`src/rtl/fht_unload_pkg.sv`:
```
// Shared definitions for the FHT result reader.
//   state_t  : unload FSM states
//   N_BANK   : number of data banks feeding the reader
//   bit_rev  : reverse the low w bits of v (upper result bits are zero)
package fht_unload_pkg;

  typedef enum logic [1:0] {IDLE, RUN, DRAIN, DONE} state_t;

  localparam int N_BANK = 4;

  function automatic logic [31:0] bit_rev(input logic [31:0] v, input int w);
    logic [31:0] r;
    r = '0;
    for (int i = 0; i < 32; i++)
      if (i < w) r[i] = v[5'(w - 1 - i)];
    return r;
  endfunction

endpackage

```
`src/rtl/fht_unload_if.sv`:
```
// Output sample stream of the FHT result reader (valid/ready).
//   oDATA  : sample
//   oVALID : oDATA valid
//   oLAST  : final sample of the frame
//   iREADY : sink accepts; transfer when oVALID & iREADY
interface fht_unload_if #(
  parameter int D_BIT = 16
);
  logic [D_BIT-1:0] oDATA;
  logic             oVALID;
  logic             oLAST;
  logic             iREADY;

  modport master (output oDATA, oVALID, oLAST, input iREADY);
  modport slave  (input oDATA, oVALID, oLAST, output iREADY);
endinterface

```
`src/rtl/fht_unload_fifo.sv`:
```
// Small synchronous skid FIFO holding returned bank data until the sink
// takes it. Depth need not be a power of two.
//   clk/rst : clock, synchronous active-high reset (clears storage too)
//   push/din: write side
//   pop     : read side; dout is the head, stable until popped
//   empty   : no entries
//   count   : number of entries held
module fht_unload_fifo #(
  parameter int W     = 17,
  parameter int DEPTH = 4,
  parameter int CW    = $clog2(DEPTH + 1)
) (
  input  logic          clk,
  input  logic          rst,
  input  logic          push,
  input  logic [W-1:0]  din,
  input  logic          pop,
  output logic [W-1:0]  dout,
  output logic          empty,
  output logic [CW-1:0] count
);

  localparam int PW = (DEPTH > 1) ? $clog2(DEPTH) : 1;

  logic [DEPTH-1:0][W-1:0] mem;
  logic [PW-1:0]           wr_ptr, rd_ptr;
  logic                    full, pop_ok;

  function automatic logic [PW-1:0] nxt(input logic [PW-1:0] p);
    return (p == PW'(DEPTH - 1)) ? '0 : p + 1'b1;
  endfunction

  assign empty  = (count == '0);
  assign full   = (count == CW'(DEPTH));
  assign pop_ok = pop & ~empty;
  assign dout   = mem[rd_ptr];

  always_ff @(posedge clk) begin
    if (rst) begin
      mem    <= '0;
      wr_ptr <= '0;
      rd_ptr <= '0;
      count  <= '0;
    end else begin
      // Push into a full FIFO is only legal together with a pop; the write
      // then lands on the slot being vacated by the head.
      if (push) begin
        mem[wr_ptr] <= din;
        wr_ptr      <= nxt(wr_ptr);
      end
      if (pop_ok) rd_ptr <= nxt(rd_ptr);
      case ({push, pop_ok})
        2'b10:   count <= count + 1'b1;
        2'b01:   count <= count - 1'b1;
        default: count <= count;
      endcase
    end
  end

  a_no_overflow: assert property (@(posedge clk) disable iff (rst)
    !(push && full && !pop_ok));

endmodule

```
`src/rtl/fht_unload.sv`:
```
// Result reader for the FHT core: after the transform completes it reads
// the four data banks and streams all 4*2^A_BIT points, in natural or
// bit-reversed order, on a valid/ready interface. Bank read latency is
// absorbed by a credit-controlled skid FIFO so backpressure never drops or
// duplicates a sample.
//   iCLK, iRESET       : clock, synchronous active-high reset
//   iSTART, iBIT_REV   : unload request (IDLE only) and order select
//   oRD_EN, oADDR_RD,
//   oBANK_SEL          : bank read request (address shared by all banks)
//   iDATA_0..iDATA_3   : bank read data, valid RD_LAT cycles after oRD_EN
//   str                : output sample stream (oDATA/oVALID/oLAST/iREADY)
//   oBUSY, oDONE       : busy level, one-cycle completion pulse
module fht_unload
  import fht_unload_pkg::*;
#(
  parameter int A_BIT      = 8,
  parameter int D_BIT      = 16,
  parameter int RD_LAT     = 2,
  parameter int FIFO_DEPTH = RD_LAT + 2
) (
  input  logic               iCLK,
  input  logic               iRESET,
  input  logic               iSTART,
  input  logic               iBIT_REV,
  output logic               oRD_EN,
  output logic [A_BIT-1:0]   oADDR_RD,
  output logic [1:0]         oBANK_SEL,
  input  logic [D_BIT-1:0]   iDATA_0,
  input  logic [D_BIT-1:0]   iDATA_1,
  input  logic [D_BIT-1:0]   iDATA_2,
  input  logic [D_BIT-1:0]   iDATA_3,
  fht_unload_if.master       str,
  output logic               oBUSY,
  output logic               oDONE
);

  localparam int              KW     = A_BIT + 2;
  localparam logic [KW-1:0]   K_LAST = '1;
  localparam int              CW     = $clog2(FIFO_DEPTH + 1);

  state_t                   state;
  logic [KW-1:0]            k, push_cnt, p;
  logic                     rev_q;

  // Read-return pipe: stage 0 is the issued strobe itself, stage RD_LAT is
  // the cycle the bank data is valid.
  logic [RD_LAT-1:0]        vld_q;
  logic [RD_LAT-1:0][1:0]   bank_q;
  logic [RD_LAT:0]          vld_pipe;

  logic                     push, pop, empty, credit_ok;
  logic [D_BIT:0]           fifo_din, fifo_dout;
  logic [D_BIT-1:0]         rd_data;
  logic [CW-1:0]            fifo_cnt;
  logic [3:0]               inflight;
  logic [4:0]               used;

  assign vld_pipe = {vld_q, oRD_EN};
  assign push     = vld_q[RD_LAT-1];
  assign p        = rev_q ? KW'(bit_rev(32'(k), KW)) : k;

  always_comb begin
    rd_data = iDATA_0;
    unique case (bank_q[RD_LAT-1])
      2'd0: rd_data = iDATA_0;
      2'd1: rd_data = iDATA_1;
      2'd2: rd_data = iDATA_2;
      2'd3: rd_data = iDATA_3;
    endcase
  end

  // Last flag travels with the sample, set on the N-th push of the frame.
  assign fifo_din = {(push_cnt == K_LAST), rd_data};

  fht_unload_fifo #(
    .W     (D_BIT + 1),
    .DEPTH (FIFO_DEPTH),
    .CW    (CW)
  ) u_fifo (
    .clk   (iCLK),
    .rst   (iRESET),
    .push  (push),
    .din   (fifo_din),
    .pop   (pop),
    .dout  (fifo_dout),
    .empty (empty),
    .count (fifo_cnt)
  );

  assign str.oVALID = ~empty;
  assign str.oDATA  = fifo_dout[D_BIT-1:0];
  assign str.oLAST  = fifo_dout[D_BIT] & ~empty;
  assign pop        = ~empty & str.iREADY;

  // Credits: every read in the pipe will land in the FIFO; a pop this cycle
  // frees a slot in time for a read issued now, which keeps full rate.
  always_comb begin
    inflight = '0;
    for (int i = 0; i <= RD_LAT; i++) inflight = inflight + {3'b0, vld_pipe[i]};
    used      = 5'(fifo_cnt) + 5'(inflight) - 5'(pop);
    credit_ok = (used < 5'(FIFO_DEPTH));
  end

  always_ff @(posedge iCLK) begin
    if (iRESET) begin
      state     <= IDLE;
      k         <= '0;
      rev_q     <= 1'b0;
      push_cnt  <= '0;
      vld_q     <= '0;
      bank_q    <= '0;
      oRD_EN    <= 1'b0;
      oADDR_RD  <= '0;
      oBANK_SEL <= '0;
      oBUSY     <= 1'b0;
      oDONE     <= 1'b0;
    end else begin
      oRD_EN    <= 1'b0;
      oDONE     <= 1'b0;
      vld_q[0]  <= oRD_EN;
      bank_q[0] <= oBANK_SEL;
      for (int i = 1; i < RD_LAT; i++) begin
        vld_q[i]  <= vld_q[i-1];
        bank_q[i] <= bank_q[i-1];
      end
      if (push) push_cnt <= push_cnt + 1'b1;

      case (state)
        IDLE: if (iSTART) begin
          rev_q    <= iBIT_REV;
          k        <= '0;
          push_cnt <= '0;
          oBUSY    <= 1'b1;
          state    <= RUN;
        end
        RUN: if (credit_ok) begin
          oRD_EN    <= 1'b1;
          oADDR_RD  <= p[A_BIT-1:0];
          oBANK_SEL <= p[KW-1:A_BIT];
          if (k == K_LAST) state <= DRAIN;
          else             k     <= k + 1'b1;
        end
        // The last-tagged sample is the final read returned, so its
        // transfer implies nothing is left in the pipe or the FIFO.
        DRAIN: if (pop && str.oLAST) begin
          oDONE <= 1'b1;
          oBUSY <= 1'b0;
          state <= DONE;
        end
        DONE:    state <= IDLE;
        default: state <= IDLE;
      endcase
    end
  end

endmodule
```
`src/flat_wrapper.sv`:
```
// flat-port wrapper written by rule: the top's interface ports become plain ports
module fht_unload_flat import fht_unload_pkg::*;
#(
  parameter int A_BIT      = 8,
  parameter int D_BIT      = 16,
  parameter int RD_LAT     = 2,
  parameter int FIFO_DEPTH = RD_LAT + 2
)
  (iCLK, iRESET, iSTART, iBIT_REV, oRD_EN, oADDR_RD, oBANK_SEL, iDATA_0, iDATA_1, iDATA_2, iDATA_3, oBUSY, oDONE, str_oDATA, str_oVALID, str_oLAST, str_iREADY);
  fht_unload_if #(.D_BIT(D_BIT)) str_i ();
  input  logic iCLK;
  input  logic iRESET;
  input  logic iSTART;
  input  logic iBIT_REV;
  output logic oRD_EN;
  output logic [A_BIT-1:0] oADDR_RD;
  output logic [1:0] oBANK_SEL;
  input  logic [D_BIT-1:0] iDATA_0;
  input  logic [D_BIT-1:0] iDATA_1;
  input  logic [D_BIT-1:0] iDATA_2;
  input  logic [D_BIT-1:0] iDATA_3;
  output logic oBUSY;
  output logic oDONE;
  output wire logic [$bits(str_i.oDATA)-1:0] str_oDATA;
  output wire logic [$bits(str_i.oVALID)-1:0] str_oVALID;
  output wire logic [$bits(str_i.oLAST)-1:0] str_oLAST;
  input wire logic [$bits(str_i.iREADY)-1:0] str_iREADY;
  assign str_oDATA = str_i.oDATA;
  assign str_oVALID = str_i.oVALID;
  assign str_oLAST = str_i.oLAST;
  assign str_i.iREADY = str_iREADY;
  fht_unload #(.A_BIT(A_BIT), .D_BIT(D_BIT), .RD_LAT(RD_LAT), .FIFO_DEPTH(FIFO_DEPTH)) u_core (.iCLK(iCLK), .iRESET(iRESET), .iSTART(iSTART), .iBIT_REV(iBIT_REV), .oRD_EN(oRD_EN), .oADDR_RD(oADDR_RD), .oBANK_SEL(oBANK_SEL), .iDATA_0(iDATA_0), .iDATA_1(iDATA_1), .iDATA_2(iDATA_2), .iDATA_3(iDATA_3), .str(str_i), .oBUSY(oBUSY), .oDONE(oDONE));
endmodule
```
`config.mk`:
```
export PLATFORM = ihp-sg13g2
export DESIGN_NAME = fht_unload_flat
export DESIGN_NICKNAME = d
export VERILOG_FILES = /design/src/rtl/fht_unload_pkg.sv /design/src/rtl/fht_unload_if.sv /design/src/rtl/fht_unload_fifo.sv /design/src/rtl/fht_unload.sv /design/src/flat_wrapper.sv
export SDC_FILE = /design/constraint.sdc
export NUM_CORES = 1
export LEC_CHECK = 0
export BUFFER_PORTS_ARGS = -buffer_cell sg13g2_buf_2
export CAP_MARGIN = 20
export CORE_MARGIN = 35
export CORE_UTILIZATION = 55
export CTS_CLUSTER_DIAMETER = 50
export DETAILED_ROUTE_END_ITERATION = 8
export PLACE_DENSITY = 0.89
export SLEW_MARGIN = 30
export SYNTH_ARGS = -nofsm -noshare
export SYNTH_HDL_FRONTEND = slang
export SYNTH_SLANG_ARGS = --single-unit
```
`constraint.sdc`:
```
create_clock -name iCLK -period 3.25 [get_ports iCLK]
set_clock_uncertainty 0.2 [all_clocks]
set_input_delay 0 -clock iCLK [delete_from_list [all_inputs] [get_ports iCLK]]
set_output_delay 0 -clock iCLK [all_outputs]
set_load 0.03 [all_outputs]
```
==> metrics <==
GR Util Metal3=11.0%; Worst VDD drop=0.0161 V; TritonCTS Buffers=49; routed wire length=approximately 30000 microns; Synth warnings=1; Clock transition at path regs=20 ps; Final Max Tran Viols=0; Int Power=3590 uW; Critical Path Source Type=flop; P_leak=just over 0.4 uW; DIE AREA=0.0451 sq mm; fin area=0.0149 sq mm; worst-margin pin slew=452 ps; Synth cell types=30; status=finished, violations left; row cnt=36; postcts setup bufs=0; total grt overflow=0; Starting Density=57.6%; Setup CP Type=reg -> reg; CTS tree=built; area occupied by registers=0.00573 sq mm; clock share of power=47.8%; CTS Sinks=117; R2R depth=10; pins over their fanout limit=1; number of top-level pins=100; R2R Path End=u_core.oADDR_RD[7]; Vias=a little under 6k; switching part of the total=around 18%; area leader, netlist=dfrbpq_1; Metal2 GRT Util=23.9%; Core Box Area=0.0193 sq mm; worst slack, placed=1060 ps; Slew HR=roughly 82%; Worst Setup End Kind=flop; area of the multi-input gates=~0.0047 sq mm; commonest non-fill, non-tap cells in the layout=125 x nand2_1, 117 x dfrbpq_1, 117 x tiehi, 99 x buf_2, 57 x a21oi_1; via count of the first global-routing pass=5782; Worst Hold Depth=1; PwrDens=294 mW/mm^2; GPL Wtd Cong=roughly 0.55; Post-route DRC=0; Top Usage Layer GRT=Metal2; Critical Path Fanout Max=8; 1st-iter DRT viols=551; Comb power frac=6.4%; Flop pwr share=45.9%; WHS Endpoint=u_core.bank_q[3]; Post-CTS Hold Buffers=38; hpwl dp=between 15000 and 20000 microns; Area growth, synth to finish=33.7%; GR Util Metal4=about 1.1%; Post-DRT Antenna Nets=0; Arr. time, crit path=2230 ps; first-pass GRT wire length=43900 microns; H-tree depth=5; Diodes inserted=0; Filler Cells Inserted=701; final hold vios=0; share of layout cells above drive strength 1=17.4%; Final Cycle Share=67.6%; HP Class=reg -> reg; Worst Path Required=~3300 ps; DP Area=0.0127 sq mm; Taps Inserted=0; #FFs+latches synth=117; Layout Nets=977; initial antenna violation count=0; setup-violating endpoint count in the final report=0; Setup WS post-layout=1050 ps; DIE WIDTH=roughly 210 microns; DR vias/cell=6.38; failing checks=max-fanout violations; Clk Latency, worst-skew pair=360 ps; Mapped Area=0.0111 sq mm; Critical R2R Launch=u_core.vld_q[1]; Wirelength per Cell=~33 microns; Avg Inst Size Synth=about 18 sq um; post-cts sizing count=0; post-synthesis cell count=slightly above 600; PortBufs=99; max_cap viols=0; switching pwr=787 uW; Total Routing Usage GR=8.63%; area share of the largest cell type after synthesis=51.5%; most common cell after layout, fill and taps aside=nand2_1; Initial DRT Pass Iterations=4; reg-to-reg slack, setup=about 1100 ps; fmax=455 MHz; largest net degree at the start of global routing=17; clk root buf=buf_8; final setup TNS=0 ps; Die Y=roughly 210 microns; register area share after synthesis=51.5%; final hold slack=54.8 ps; clock buffer depth=3; RSZ-0062 raised after global routing=no; top cells by area, synth=dfrbpq_1 51%, mux4_1 11%, nand2_1 8.1%; HP Start=u_core.bank_q[1]; fin crit period=2200 ps
[registers in the layout (all words and copies together) (netlist names), 3 cells and up]
signal               flops
u_core.bank_q            4
u_core.k                10
u_core.oADDR_RD          8
u_core.push_cnt         10
u_core.u_fifo.count      3
u_core.u_fifo.mem       68
[synth_stat cells]
cell / count
nand2_1: 125
dfrbpq_1: 117
a21oi_1: 57
nor2_1: 41
mux4_1: 33
buf_1: 32
inv_1: 28
nor2b_1: 22
o21ai_1: 21
a22oi_1: 20
nand2b_1: 11
nand3_1: 11
nor3_2: 10
mux2_1: 9
a21o_1: 8
nor3_1: 8
xor2_1: 8
buf_2: 7
buf_8: 7
xnor2_1: 7
nand4_1: 6
a221oi_1: 3
and2_1: 3
buf_4: 3
or2_1: 3
nand3b_1: 2
nor4_1: 2
a21oi_2: 1
nor2b_2: 1
tiehi: 1
[how the worst max path moves through the flow]
stage                         start                  to  slack [ps]
global route        u_core.vld_q[1]  u_core.oADDR_RD[7]         860
detailed placement  u_core.vld_q[1]  u_core.oADDR_RD[7]        1060
global placement    u_core.vld_q[1]  u_core.oADDR_RD[4]        1210
floorplan             u_core.oRD_EN     u_core.state[1]        1840
finish              u_core.vld_q[1]  u_core.oADDR_RD[7]        1050
CTS                 u_core.vld_q[1]  u_core.oADDR_RD[7]        1040
[per-layer routing]
metal,part of all wire [%],routed length [microns]
Metal2,53,16000
Metal3,36,10800
Metal4,11,3160
Metal5,0.010,3
[per-stage QoR]
stage | std cells | power, uW | util (%)
3_3_place_gp | 819 | 2240 | 65.7
6_report | 917 | 4370 | 77.0
5_1_grt | 917 | 4460 | 77.0
2_1_floorplan | 723 | 2180 | -
3_5_place_dp | 819 | 2250 | 65.7
4_1_cts | 917 | 4350 | 77.0
[power groups by stage]
| stage | clock, uW | combinational, uW | sequential, uW |
|---|---|---|---|
| 3_5_place_dp | 0 | 229 | 2020 |
| 5_1_grt | 2160 | 299 | 2010 |
| 4_1_cts | 2070 | 268 | 2010 |
| 2_1_floorplan | 0 | 160 | 2030 |
| 3_3_place_gp | 0 | 221 | 2020 |
| 6_report | 2090 | 279 | 2010 |
[logic make-up (layout without fill, tap and decap cells)]
family | Yosys count | in the layout | share of synthesized area [%]
AO/OA/AOI/OAI | 110 | 110 | 9.73
XOR/XNOR | 15 | 15 | 1.95
buffers and inverters | 77 | 271 | 5.90
flip-flops | 117 | 117 | 51.5
multiplexers | 42 | 42 | 12.8
other | 1 | 117 | 0.0652
AND/OR/NAND/NOR | 245 | 245 | 18.1
[critical path, stage by stage (launching register included)]
cell      delay [ps]
dfrbpq_1         240
buf_1            200
inv_1            130
nand3_1           80
nand4_1          190
a22oi_1          280
buf_1            180
buf_1            190
buf_1            180
nor2b_1          150
nor3_2            50
[cell type report]
type / count / share of cell area, %
multi-input cells: 412 / 31.8
tie cells: 117 / 5.70
flip-flops and latches: 117 / 38.5
repair buffers: 183 / 12.4
inverters: 28 / 1.02
clock inverters: 11 / 0.402
clock buffers: 49 / 10.1
No activity file was read; power rests on OpenSTA's default activity.
